`src/rtl/trdb_branch_map.sv`:
```
// trdb_branch_map
// Collects the outcome of each retired conditional branch into a bit map
// plus an entry count. A flush from the packet-type selector freezes the
// current map/count into snapshot registers for the payload builder and
// restarts accumulation (seeded with a concurrent branch, if any).
// Map encoding: 1 = not taken, 0 = taken.

module trdb_branch_map #(
    parameter int BRANCH_MAP_LEN   = 31,
    parameter int BRANCH_COUNT_LEN = 5
) (
    input  logic                        clk_i,
    input  logic                        rst_i,
    input  logic                        valid_i,
    input  logic                        is_branch_i,
    input  logic                        branch_taken_i,
    input  logic                        flush_i,
    output logic [BRANCH_MAP_LEN-1:0]   map_o,
    output logic [BRANCH_COUNT_LEN-1:0] count_o,
    output logic                        full_o,
    output logic                        snap_valid_o,
    output logic [BRANCH_MAP_LEN-1:0]   snap_map_o,
    output logic [BRANCH_COUNT_LEN-1:0] snap_count_o,
    output logic [BRANCH_COUNT_LEN-1:0] snap_branches_o,
    output logic                        overflow_o
);

    localparam logic [BRANCH_COUNT_LEN-1:0] FULL_COUNT = BRANCH_COUNT_LEN'(BRANCH_MAP_LEN);
    localparam logic [BRANCH_COUNT_LEN-1:0] ONE_COUNT  = BRANCH_COUNT_LEN'(1);
    localparam logic [BRANCH_MAP_LEN-1:0]   ONE_MAP    = BRANCH_MAP_LEN'(1);

    logic [BRANCH_MAP_LEN-1:0]   map_q,           map_d;
    logic [BRANCH_COUNT_LEN-1:0] count_q,         count_d;
    logic                        snap_valid_q,    snap_valid_d;
    logic [BRANCH_MAP_LEN-1:0]   snap_map_q,      snap_map_d;
    logic [BRANCH_COUNT_LEN-1:0] snap_count_q,    snap_count_d;
    logic [BRANCH_COUNT_LEN-1:0] snap_branches_q, snap_branches_d;
    logic                        overflow_q,      overflow_d;

    logic                        accept_s;
    logic                        full_s;
    logic [BRANCH_MAP_LEN-1:0]   new_bit_s;

    assign accept_s  = valid_i && is_branch_i;
    assign full_s    = (count_q == FULL_COUNT);
    // Outcome bit for the incoming branch, placed at bit 0 (shifted later).
    assign new_bit_s = branch_taken_i ? {BRANCH_MAP_LEN{1'b0}} : ONE_MAP;

    // Next-state computation for the live map, snapshot and overflow flag.
    always_comb begin
        map_d           = map_q;
        count_d         = count_q;
        snap_valid_d    = 1'b0;
        snap_map_d      = snap_map_q;
        snap_count_d    = snap_count_q;
        snap_branches_d = snap_branches_q;
        overflow_d      = overflow_q;

        if (flush_i) begin
            // Snapshot always reflects the pre-edge state; a concurrent
            // branch belongs to the next packet.
            snap_valid_d    = 1'b1;
            snap_map_d      = map_q;
            snap_count_d    = count_q;
            // A full map is encoded as 0 in the payload branches field.
            snap_branches_d = full_s ? {BRANCH_COUNT_LEN{1'b0}} : count_q;
            if (accept_s) begin
                map_d   = new_bit_s;
                count_d = ONE_COUNT;
            end else begin
                map_d   = {BRANCH_MAP_LEN{1'b0}};
                count_d = {BRANCH_COUNT_LEN{1'b0}};
            end
        end else if (accept_s) begin
            if (full_s) begin
                // No room left: drop the branch and remember it.
                overflow_d = 1'b1;
            end else begin
                map_d   = map_q | (new_bit_s << count_q);
                count_d = count_q + ONE_COUNT;
            end
        end else begin
            map_d   = map_q;
            count_d = count_q;
        end
    end

    // State registers with synchronous reset taking priority over all inputs.
    always_ff @(posedge clk_i) begin
        if (rst_i) begin
            map_q           <= {BRANCH_MAP_LEN{1'b0}};
            count_q         <= {BRANCH_COUNT_LEN{1'b0}};
            snap_valid_q    <= 1'b0;
            snap_map_q      <= {BRANCH_MAP_LEN{1'b0}};
            snap_count_q    <= {BRANCH_COUNT_LEN{1'b0}};
            snap_branches_q <= {BRANCH_COUNT_LEN{1'b0}};
            overflow_q      <= 1'b0;
        end else begin
            map_q           <= map_d;
            count_q         <= count_d;
            snap_valid_q    <= snap_valid_d;
            snap_map_q      <= snap_map_d;
            snap_count_q    <= snap_count_d;
            snap_branches_q <= snap_branches_d;
            overflow_q      <= overflow_d;
        end
    end

    assign map_o           = map_q;
    assign count_o         = count_q;
    assign full_o          = full_s;
    assign snap_valid_o    = snap_valid_q;
    assign snap_map_o      = snap_map_q;
    assign snap_count_o    = snap_count_q;
    assign snap_branches_o = snap_branches_q;
    assign overflow_o      = overflow_q;

endmodule

```
`config.mk`:
```
export PLATFORM = asap7
export DESIGN_NAME = trdb_branch_map
export DESIGN_NICKNAME = d
export VERILOG_FILES = /design/src/rtl/trdb_branch_map.sv
export SDC_FILE = /design/constraint.sdc
export NUM_CORES = 1
export LEC_CHECK = 0
export BUFFER_PORTS_ARGS = -buffer_cell BUFx2_ASAP7_75t_R
export CAP_MARGIN = 20
export CORE_MARGIN = 1.5
export CORE_UTILIZATION = 51
export CORNER = TC
export CTS_BUF_LIST = BUFx4_ASAP7_75t_R
export CTS_CLUSTER_DIAMETER = 5
export DETAILED_ROUTE_END_ITERATION = 7
export PLACE_DENSITY = 0.79
export SETUP_SLACK_MARGIN = 2.0
export SYNTH_ARGS = -nofsm -noshare
export SYNTH_HDL_FRONTEND = slang
export SYNTH_SLANG_ARGS = --single-unit
export TNS_END_PERCENT = 1
```
`constraint.sdc`:
```
# times in ps, capacitances in fF
create_clock -name clk_i -period 180 [get_ports clk_i]
set_input_delay 36 -clock clk_i [delete_from_list [all_inputs] [get_ports clk_i]]
set_output_delay 36 -clock clk_i [all_outputs]
set_load 10 [all_outputs]
```
==> results of run 1 <==
==> how the worst max path moves through the flow <==
stage	startpoint	to	slack [ps]	cells past startpoint
6_report	count_o[2]$_SDFFE_PP0P_	full_o	-78	3
5_1_grt	count_o[2]$_SDFFE_PP0P_	full_o	-86	3
4_1_cts	count_o[2]$_SDFFE_PP0P_	full_o	-75	3
3_5_place_dp	count_o[3]$_SDFFE_PP0P_	map_o[27]$_SDFFE_PP0P_	-36	5
3_3_place_gp	count_o[2]$_SDFFE_PP0P_	full_o	-33	3
2_1_floorplan	count_o[1]$_SDFFE_PP0P_	count_o[0]$_SDFFE_PP0P_	-57	5
==> layout make-up <==
| cell class | instances | area [um^2] |
|---|---|---|
| inverter | 81 | 4.08 |
| fill | 396 | 23.4 |
| tap | 70 | 2.04 |
| timing repair buffer | 135 | 17.8 |
| multi-input combinational | 183 | 19.1 |
| clock buffer | 10 | 1.02 |
| clock inverter | 5 | 0.335 |
| sequential | 79 | 23.0 |
==> metrics by stage <==
step | setup slack [ps] | setup TNS [ps] | std cells
final | -77.9 | -2962 | 563
after global routing | -86.0 | -3754 | 563
after CTS | -75.0 | -2889 | 562
after detailed placement | -35.9 | -1183 | 540
after global placement | -33.0 | -1073 | 540
after floorplan | -56.7 | -1383 | 368
==> logic make-up after synthesis <==
group | count (synthesis) | synth area share
AOI/OAI and AO/OA | 79 | 0.192
xor gates and xnor gates | 1 | 0.00338
buffers and inverters | 106 | 0.121
DFF | 79 | 0.485
and+or+nand+nor | 103 | 0.199
==> placed cells by master, fill, tap and decap left out <==
master    synthesis  final
OR4x2             1      1
OA211x2          37     37
BUFx12f           0      2
AND3x1            2      2
BUFx4             0     10
OR3x2             1      2
BUFx3             4     33
BUFx24            0      1
XNOR2x2           1      1
NAND3x2           0      1
INVx1            78     50
OA21x2           21     21
AOI21x1          12     12
OAI21x1           3      3
OR2x2             4      4
AND3x2            1      1
INVx3             1      5
OR3x1            13     12
AO211x2           1      1
DFFHQNx1         79     79
INVx4             0      2
NAND2x2           0      3
INVx2             2     29
OR5x1             3      3
BUFx2            17      6
NOR2x2            1      2
NAND2x1          41     38
AND2x2            3      3
AO32x1            1      1
OAI22x1           4      4
BUFx6f            3     93
NOR2x1           22     21
OR4x1            10     10
==> where the power goes <==
part           switching (uW)  leakage (uW)  internal, uW
clock network             175       0.00153           109
registers                5.97        0.0175           529
logic                    99.2        0.0641          63.2
==> tightest hold or removal path: stages <==
cell     delay, ps
BUFx2           14
BUFx2           18
BUFx3           19
OAI21x1          9
==> state kept, by name, indices dropped and copies added, names as in the netlist <==
register,count
overflow_o,1
count_o,5
snap_count_o,5
map_o,31
snap_valid_o,1
snap_map_o,31
snap_branches_o,5
==> metal layers <==
metal / GRT usage / wire [um]
M6: 0 / 0
M3: 0.163 / 518
M7: 0 / 0
M4: 0.0259 / 76
M5: 0.0319 / 47
M2: 0.171 / 390
==> repair_timing <==
| item | CTS | global route |
|---|---|---|
| endpoints found under the setup margin | 122 | 122 |
| setup buffers | 7 | 0 |
| hold buffers | 0 | 1 |
| gates resized for setup | 267 | 27 |
| pin swaps | 25 | 8 |
| endpoints found under the hold margin | 0 | 1 |
==> results.txt, run 1 <==
----------------------------------------------------
[Detailed routing]
  Via count ... 3506
  Total routed wirelength ... 1.03 mm
  Drt via density ... 6.23
  Per-cell routed wire length ... 1.83 um
  Iteration-0 DRC Markers ... 103
  Remaining DRCs ... 0
  Antenna viol nets, final ... 0
  DRT Pass-1 Iters ... 3

[STA]
  Tmin final ... 258 ps
  Slew of the pin with the lowest slew margin ... 68.5 ps
  Setup WS post-layout ... -77.9 ps
  Min Hold Slack ... 17.3 ps
  Slew Limit Headroom ... 0.786
  Crit share post-route ... 1.43
  Number of hold-slack violations in the final timing report ... 0
  Setup repair after global routing missed its margin ... yes
  Fin Clk Skew ... 3.89 ps
  Max Clock Freq ... 3.88 GHz
  Final max-slew violation count ... 0
  Endpoints failing setup ... 122

[Min path]
  Destination of the worst hold path ... map_o[0]$_SDFFE_PP0P_
  Hold WC Path Type ... input pin to register
  Number of cells traversed by the worst hold path ... 4
  Worst min-delay path startpoint ... rst_i

[Setup path]
  Critical-path cell with the highest stage delay ... DFFHQNx1
  Crit path DAT ... 222 ps
  Type of element launching the critical path ... register
  Crit-path leading delay family ... simple AND/OR/NAND/NOR gates
  Delay of the slowest cell on the worst path ... 66 ps
  Cell breakdown of the critical path ... OR4x2 > NOR2x2 > BUFx6f
  Critical register-to-register path endpoint ... map_o[28]$_SDFFE_PP0P_
  R2R depth ... 7
  Crit path capture type ... output pin
  Crit Path Class ... register to output pin
  Setup slack of the worst register-to-register path ... -53 ps
  Reg2Reg Launch Point ... count_o[3]$_SDFFE_PP0P_
  Biggest fanout along the worst timing path ... 4
  Number of buffers and inverters on the critical path ... 1
  Worst EP required ... 144 ps

[Die]
  Row Count ... 35
  Die height ... 12.7 um
  Initial Util ... 0.523
  Die width ... 12.7 um
  Die footprint ... 160 um^2
  Total core area ... 90.8 um^2
  Top Ports ... 86

[Run status]
  Status ... finished, violations left
  Violations in the final reports ... negative setup slack

[Yosys]
  Top area cells in the synthesized netlist ... DFFHQNx1 48%, OA211x2 9.1%, NAND2x1 7.5%
  Most frequently used cell type in the post-synthesis netlist ... DFFHQNx1
  Cells after Synth ... 368
  Number of nets produced by synthesis ... 374
  Seq/Total Area, Yosys ... 0.485
  Portion of synthesized cell area occupied by the leading cell type ... 0.485
  Largest area contributor in the synthesized netlist ... DFFHQNx1
  Most frequent cells after synthesis ... 79 x DFFHQNx1, 78 x INVx1, 41 x NAND2x1
  Number of warnings printed during yosys synthesis ... 1
  Syn avg cell area ... 0.129 um^2
  Most frequently used flop master after synthesis ... DFFHQNx1
  Flip-flop and latch count after synthesis ... 79
  Synthesized area ... 47.5 um^2
  Count of distinct cell types in the synthesized netlist ... 29
  Async set-reset flop share out of synthesis ... 0

[Power]
  Power Density ... 14500 nW/um^2
  Power after layout ... 982 uW
  Peak ir drop on the vdd network ... 4960 uV
  Leakage power figure ... 0.0831 uW

[CTS]
  Num CTS Buffers ... 9
  Clock latency of the later-clocked register in the worst-skew pair ... 63 ps
  Maximum clock path buffer count ... 2
  CTS H-tree lvls ... 3
  Sinks on Clock Net ... 79
  Worst-path clk slew ... 23 ps
  Cell at the root of the clock tree ... BUFx4
  TritonCTS clock tree ... done

[Placed design]
  Final Wtd Congestion ... 0.534
  Placed cell area ... 57.9 um^2
  Detailed Place HPWL ... 739 um
  Port Buf Inserts ... 85

[Global routing]
  Global Route Usage Sum ... 0.0804
  Vias in the first global route ... 3359
  Maximum number of pins on one net before global-route repair ... 66
  GRT Residual Overflow ... 0
  Global-route wire length before repair ... 1.68 mm

[Layout]
  Antenna fix cells ... 0
  Core occupancy in the finished layout ... 0.743
  Final cell area excluding filler cells ... 67.5 um^2
  Fraction of final layout cells sized beyond drive strength 1 ... 0.523
  Final-stage net count ... 495
  Synthesis-to-finish area growth ... 42.0%

[Job]
  Max Cap Violations ... 0

----------------------------------------------------
(Power assumes the default switching activity.)
==> run 2, diff against run 1 <==
--- a/config.mk
+++ b/config.mk
@@ -8,12 +8,11 @@
 export BUFFER_PORTS_ARGS = -buffer_cell BUFx2_ASAP7_75t_R
 export CAP_MARGIN = 20
 export CORE_MARGIN = 1.5
-export CORE_UTILIZATION = 51
+export CORE_UTILIZATION = 49
 export CORNER = TC
-export CTS_BUF_LIST = BUFx4_ASAP7_75t_R
 export CTS_CLUSTER_DIAMETER = 5
 export DETAILED_ROUTE_END_ITERATION = 7
-export PLACE_DENSITY = 0.79
+export PLACE_DENSITY = 0.76
 export SETUP_SLACK_MARGIN = 2.0
 export SYNTH_ARGS = -nofsm -noshare
 export SYNTH_HDL_FRONTEND = slang
==> constraint.sdc (replaced) <==
# times in ps, capacitances in fF
create_clock -name clk_i -period 220 [get_ports clk_i]
set_input_delay 44 -clock clk_i [delete_from_list [all_inputs] [get_ports clk_i]]
set_output_delay 44 -clock clk_i [all_outputs]
set_load 10 [all_outputs]
==> results.txt, run 2 (same netlist as run 1, synthesis figures left out) <==
----------------------------------------------------
[STA]
  Final max-slew violation count ... 0 (unchanged)
  Fin Clk Skew ... 5.63 ps (+1.74 ps)
  Tmin final ... 262 ps
  Endpoints failing setup ... 45 (-63%)
  Slew Limit Headroom ... 0.758 (-0.0279)
  Setup WS post-layout ... -41.8 ps (+36.1 ps)
  Aggregate negative setup slack ... -340 ps (+2622 ps)
  Crit share post-route ... 1.19
  Slew of the pin with the lowest slew margin ... 77.4 ps (+8.93 ps)
  Max Clock Freq ... 3.82 GHz
  Number of hold-slack violations in the final timing report ... 0 (unchanged)
  Min Hold Slack ... 6.69 ps (-10.6 ps)
  Setup repair after global routing missed its margin ... yes

[Global routing]
  Maximum number of pins on one net before global-route repair ... 35 (-47%)
  GRT Residual Overflow ... 0 (unchanged)
  Global Route Usage Sum ... 0.0727 (-0.00771)
  Vias in the first global route ... 3228 (-3.9%)
  Global-route wire length before repair ... 1.56 mm (-7.6%)
  M2 Resource Use GR ... 0.157 (-0.0144)
  Grt peak-use layer ... M2
  M3 track utilization from global routing ... 0.145 (-0.0181)
  Global routing M4 resource utilization ... 0.0219 (-0.00400)

[Setup path]
  Crit Path Class ... register to output pin
  Delay of the slowest cell on the worst path ... 60 ps (-6 ps)
  Biggest fanout along the worst timing path ... 2 (-2)
  Crit-path leading delay family ... simple AND/OR/NAND/NOR gates
  Reg2Reg Launch Point ... count_o[2]$_SDFFE_PP0P_
  Crit path DAT ... 218 ps (-4 ps)
  Cell breakdown of the critical path ... OR4x2 > NOR2x2 > BUFx6f
  Number of buffers and inverters on the critical path ... 1 (unchanged)
  Setup crit start ... count_o[0]$_SDFFE_PP0P_
  Critical-path cell with the highest stage delay ... DFFHQNx1
  Number of cells on the critical path ... 3 (unchanged)
  Worst EP required ... 176 ps (+32 ps)
  R2R depth ... 6 (-1)
  Crit path capture type ... output pin
  Type of element launching the critical path ... register

[Detailed routing]
  Antenna viol nets, final ... 0 (unchanged)
  Drt via density ... 6.21 (-0.26%)
  Via count ... 3385 (-3.5%)
  Iteration-0 DRC Markers ... 99 (-3.9%)
  Per-cell routed wire length ... 1.83 um (about the same)
  Remaining DRCs ... 0 (unchanged)
  DRT Pass-1 Iters ... 2 (-1)
  Total routed wirelength ... 999 um (-3.2%)

[Layout]
  Final-stage net count ... 475 (-4.0%)
  Antenna fix cells ... 0 (unchanged)
  Most frequent cells in the layout ... 79 x DFFHQNx1, 75 x BUFx6f, 68 x INVx1
  Synthesis-to-finish area growth ... 34.8%
  Register Area ... 23.0 um^2 (unchanged)
  Post-layout instance count excluding filler cells ... 545 (-3.2%)
  Most frequent standard cell in the layout excluding fill and tap cells ... DFFHQNx1
  Footprint of the multi-input gates ... 18.8 um^2 (-1.6%)
  Fraction of final layout cells sized beyond drive strength 1 ... 0.457 (-0.0667)
  Number of fill cells in the layout ... 483 (+22%)

[Power]
  Leakage power figure ... 0.0747 uW (-10%)
  Sequential group share of total power ... 0.544 (about the same)
  Internal power of the cells ... 575 uW (-18%)
  Fraction of power consumed by the clock network ... 0.296 (+0.007)
  Peak ir drop on the vdd network ... 4520 uV (-8.9%)
  Power Density ... 12500 nW/um^2 (-14%)
  Power after layout ... 801 uW (-18%)
  Power dissipated by switching net loads ... 226 uW (-19%)
  Share of total power in combinational logic ... 0.160 (-0.006)
  Sw Share ... 0.282 (-0.00357)

[CTS]
  Maximum clock path buffer count ... 2 (unchanged)
  Sinks on Clock Net ... 79 (unchanged)
  Worst-path clk slew ... 37 ps (+14 ps)
  TritonCTS clock tree ... done
  Num CTS Buffers ... 9 (unchanged)
  CTS H-tree lvls ... 3 (unchanged)
  Clock latency of the later-clocked register in the worst-skew pair ... 64 ps (about the same)
  Cell at the root of the clock tree ... BUFx2

[Die]
  Row Count ... 36 (+2.9%)
  Top Ports ... 86 (unchanged)
  Initial Util ... 0.497 (-0.0257)
  Die width ... 12.8 um (+1.5%)
  Die height ... 12.8 um (+1.5%)
  Die footprint ... 165 um^2 (+3.1%)
  Total core area ... 95.5 um^2 (+5.2%)

[Run status]
  Violations in the final reports ... negative setup slack
  Status ... finished, violations left

[Min path]
  Hold WC Path Type ... input pin to register
  Worst min-delay path startpoint ... rst_i
  Number of cells traversed by the worst hold path ... 3 (-1)

[Placed design]
  Final Wtd Congestion ... 0.530 (-0.73%)
  Detailed Place HPWL ... 749 um (+1.4%)
  Total instance count after detailed placement ... 523 (-3.1%)
  Port Buf Inserts ... 85 (unchanged)

[Job]
  Max Cap Violations ... 0 (unchanged)

----------------------------------------------------
==> run 2: metrics by stage <==
step                area (um^2)  utilization  worst slack, ps
floorplan                  47.5            -            -18.8
detailed placement         56.0        0.586            -3.05
global placement           56.0        0.586            0.986
CTS                        61.4        0.643            -44.3
finish                     64.1        0.671            -41.8
global route               64.1        0.671            -52.9
==> run 2: power by group through the flow <==
stage	sequential, uW	clock, uW	combinational, uW
after CTS	435	240	116
after floorplan	454	0	89.8
after detailed placement	454	0	108
after global routing	436	252	132
final	436	237	128
after global placement	454	0	108
==> run 2: area by class of cell <==
| class | count | share of cell area |
|---|---|---|
| Sequential cell | 79 | 0.360 |
| Multi-Input combinational cell | 183 | 0.294 |
| Timing Repair Buffer | 115 | 0.232 |
| Inverter | 81 | 0.0605 |
| Tap cell | 72 | 0.0328 |
| Clock buffer | 13 | 0.0196 |
| Clock inverter | 2 | 0.00228 |
==> run 2: timing repair <==
| action | CTS | global route |
|---|---|---|
| endpoints found under the setup margin | 89 | 109 |
| gates resized for setup | 158 | 93 |
| pin swaps | 15 | 11 |
| hold endpoints to repair | 1 | 0 |
| hold buffers | 1 | 0 |
| setup buffers | 5 | 1 |
==> run 2: worst min-delay path: cells and delay by family <==
family | cells | cell delay (ps)
AO/OA/AOI/OAI | 1 | 10
buffers and inverters | 2 | 36
==> run 2: path summary, 6_finish.rpt <==
path	to	slack, ps
min	map_o[0]$_SDFFE_PP0P_	7
max reg2reg	map_o[28]$_SDFFE_PP0P_	-12
min reg2reg	snap_branches_o[2]$_SDFFE_PP0P_	51
max	full_o	-42
==> run 2: routing by layer <==
layer | wire (um) | up-vias
M1 | - | 1374
M2 | 387 | 1775
M3 | 496 | 178
M4 | 65 | 58
M5 | 49 | 0
M6 | 0 | 0
M7 | 0 | -
==> run 3, diff against run 2 <==
--- a/config.mk
+++ b/config.mk
@@ -8,11 +8,11 @@
 export BUFFER_PORTS_ARGS = -buffer_cell BUFx2_ASAP7_75t_R
 export CAP_MARGIN = 20
 export CORE_MARGIN = 1.5
-export CORE_UTILIZATION = 49
+export CORE_UTILIZATION = 40
 export CORNER = TC
-export CTS_CLUSTER_DIAMETER = 5
+export CTS_CLUSTER_DIAMETER = 25
 export DETAILED_ROUTE_END_ITERATION = 7
-export PLACE_DENSITY = 0.76
+export PLACE_DENSITY = 0.65
 export SETUP_SLACK_MARGIN = 2.0
 export SYNTH_ARGS = -nofsm -noshare
 export SYNTH_HDL_FRONTEND = slang
==> results.txt, run 3 (same netlist as run 1, synthesis figures left out) <==
----------------------------------------------------
[Die]
  Die footprint ... 193 um^2 (+17%)
  Die width ... 13.9 um (+8.2%)
  Total core area ... 114 um^2 (+20%)
  Row Count ... 39 (+8.3%)
  Initial Util ... 0.416 (-0.0817)
  Top Ports ... 86 (unchanged)
  Die height ... 13.9 um (+8.2%)

[Job]
  Max Cap Violations ... 0 (unchanged)

[Setup path]
  Type of element launching the critical path ... register
  Worst EP required ... 176 ps (about the same)
  Crit path DAT ... 215 ps (-3 ps)
  Crit Path Class ... register to output pin
  Crit path capture type ... output pin
  Biggest fanout along the worst timing path ... 2 (unchanged)

[Global routing]
  GRT Residual Overflow ... 0 (unchanged)
  M3 track utilization from global routing ... 0.122 (-0.0227)
  M2 Resource Use GR ... 0.143 (-0.0136)
  Grt peak-use layer ... M2
  Global routing M4 resource utilization ... 0.0242 (+0.00229)
  Global Route Usage Sum ... 0.0656 (-0.00713)
  Vias in the first global route ... 3197 (-0.96%)
  Maximum number of pins on one net before global-route repair ... 64 (+83%)
  Global-route wire length before repair ... 1.62 mm (+4.3%)

[Detailed routing]
  Iteration-0 DRC Markers ... 68 (-31%)
  Total routed wirelength ... 1.02 mm (+2.4%)
  Via count ... 3411 (+0.77%)
  DRT Pass-1 Iters ... 2 (unchanged)
  Per-cell routed wire length ... 1.85 um (+0.74%)
  Antenna viol nets, final ... 0 (unchanged)
  Remaining DRCs ... 0 (unchanged)
  Drt via density ... 6.16 (-0.87%)

[CTS]
  Clock latency of the later-clocked register in the worst-skew pair ... 65 ps (about the same)
  Maximum clock path buffer count ... 2 (unchanged)
  Num CTS Buffers ... 9 (unchanged)
  Cell at the root of the clock tree ... BUFx4
  Sinks on Clock Net ... 79 (unchanged)
  TritonCTS clock tree ... done
  Worst-path clk slew ... 27 ps (-10 ps)
  CTS H-tree lvls ... 3 (unchanged)

[Power]
  Power Density ... 13700 nW/um^2 (+9.4%)
  Power after layout ... 873 uW (+9.1%)
  Leakage power figure ... 0.0735 uW (-1.5%)
  Peak ir drop on the vdd network ... 7000 uV (+55%)

[Placed design]
  Port Buf Inserts ... 85 (unchanged)
  Detailed Place HPWL ... 753 um (+0.43%)
  Placed cell area ... 56.5 um^2 (+0.83%)
  Final Wtd Congestion ... 0.524 (-1.1%)

[STA]
  Number of hold-slack violations in the final timing report ... 0 (unchanged)
  Fin Clk Skew ... 5.01 ps (-0.622 ps)
  Slew of the pin with the lowest slew margin ... 81.2 ps (+3.86 ps)
  Tmin final ... 259 ps (-3.09 ps)
  Endpoints failing setup ... 12 (-73%)
  Setup repair after global routing missed its margin ... yes
  Max Clock Freq ... 3.87 GHz (+1.2%)
  Crit share post-route ... 1.18 (-0.0141)
  Setup WS post-layout ... -38.7 ps (+3.09 ps)
  Final max-slew violation count ... 0 (unchanged)
  Slew Limit Headroom ... 0.746 (-0.0121)

[Layout]
  Most frequent standard cell in the layout excluding fill and tap cells ... DFFHQNx1
  Synthesis-to-finish area growth ... 34.4%
  Final-stage net count ... 477 (+0.42%)
  Most frequent cells in the layout ... 79 x DFFHQNx1, 76 x INVx1, 59 x BUFx3
  Antenna fix cells ... 0 (unchanged)
  Final cell area excluding filler cells ... 63.8 um^2 (-0.34%)
  Fraction of final layout cells sized beyond drive strength 1 ... 0.447 (-0.00918)

[Min path]
  Hold WC Path Type ... input pin to register

[Run status]
  Status ... finished, violations left
  Violations in the final reports ... negative setup slack

----------------------------------------------------
run 3: changes by cell type in the layout (fill, tap and decap cells not counted), sizes merged:
| cell | previous run | this run |
|---|---|---|
| BUF | 128 | 130 |
| INV | 83 | 84 |
run 3: final timing paths:
path / startpoint / endpoint / slack (ps) / depth (start not counted)
setup / recovery: count_o[2]$_SDFFE_PP0P_ / full_o / -39 / 3
hold / removal: rst_i / map_o[0]$_SDFFE_PP0P_ / 9 / 3
setup reg to reg: count_o[3]$_SDFFE_PP0P_ / map_o[28]$_SDFFE_PP0P_ / -2 / 6
hold reg to reg: snap_branches_o[0]$_SDFFE_PP0P_ / snap_branches_o[0]$_SDFFE_PP0P_ / 52 / 1
run 3: repair_timing:
item / in CTS / in global routing
pin swaps: 6 / 12
setup buffers: 6 / 0
endpoints found under the hold margin: 1 / 0
endpoints found under the setup margin: 42 / 103
gates resized for setup: 135 / 53
hold buffers: 1 / 0
run 3: routing by layer:
metal	part of all wire	wire length, um
M6	0	0
M7	0	0
M3	0.48	489
M5	0.051	52
M2	0.39	396
M4	0.082	84
run 3: metrics by stage:
| stage | TNS [ps] | util | cells | hold slack, ps | worst slack, ps |
|---|---|---|---|---|---|
| CTS | -164 | 0.549 | 554 | 7.90 | -40.4 |
| global route | -381 | 0.559 | 554 | 8.13 | -45.5 |
| detailed placement | -0.320 | 0.494 | 531 | 52.5 | -0.320 |
| global placement | 0 | 0.494 | 531 | 52.1 | 2.01 |
| floorplan | -69.1 | - | 368 | 40.6 | -18.8 |
| finish | -123 | 0.559 | 554 | 9.23 | -38.7 |
run 3: worst max-delay path: stages (launching register included):
cell and delay, ps:
DFFHQNx1 57, OR4x2 54, NOR2x2 15, BUFx6f 23
run 3: area by class of cell:
cell class | instances | area (um^2)
inverters | 81 | 3.79
clock inverters | 3 | 0.219
well taps | 78 | 2.27
flip-flops and latches | 79 | 23.0
fillers | 598 | 50.4
multi-input cells | 183 | 18.9
repair buffers | 117 | 13.7
clock buffers | 13 | 1.88
run 3: power breakdown:
group | switching (uW) | leakage (uW) | internal, uW | total [uW]
Combinational | 78.1 | 0.0533 | 39.1 | 117
Clock | 150 | 0.00277 | 170 | 320
Sequential | 3.23 | 0.0175 | 433 | 436
Total | 231 | 0.0735 | 642 | 873
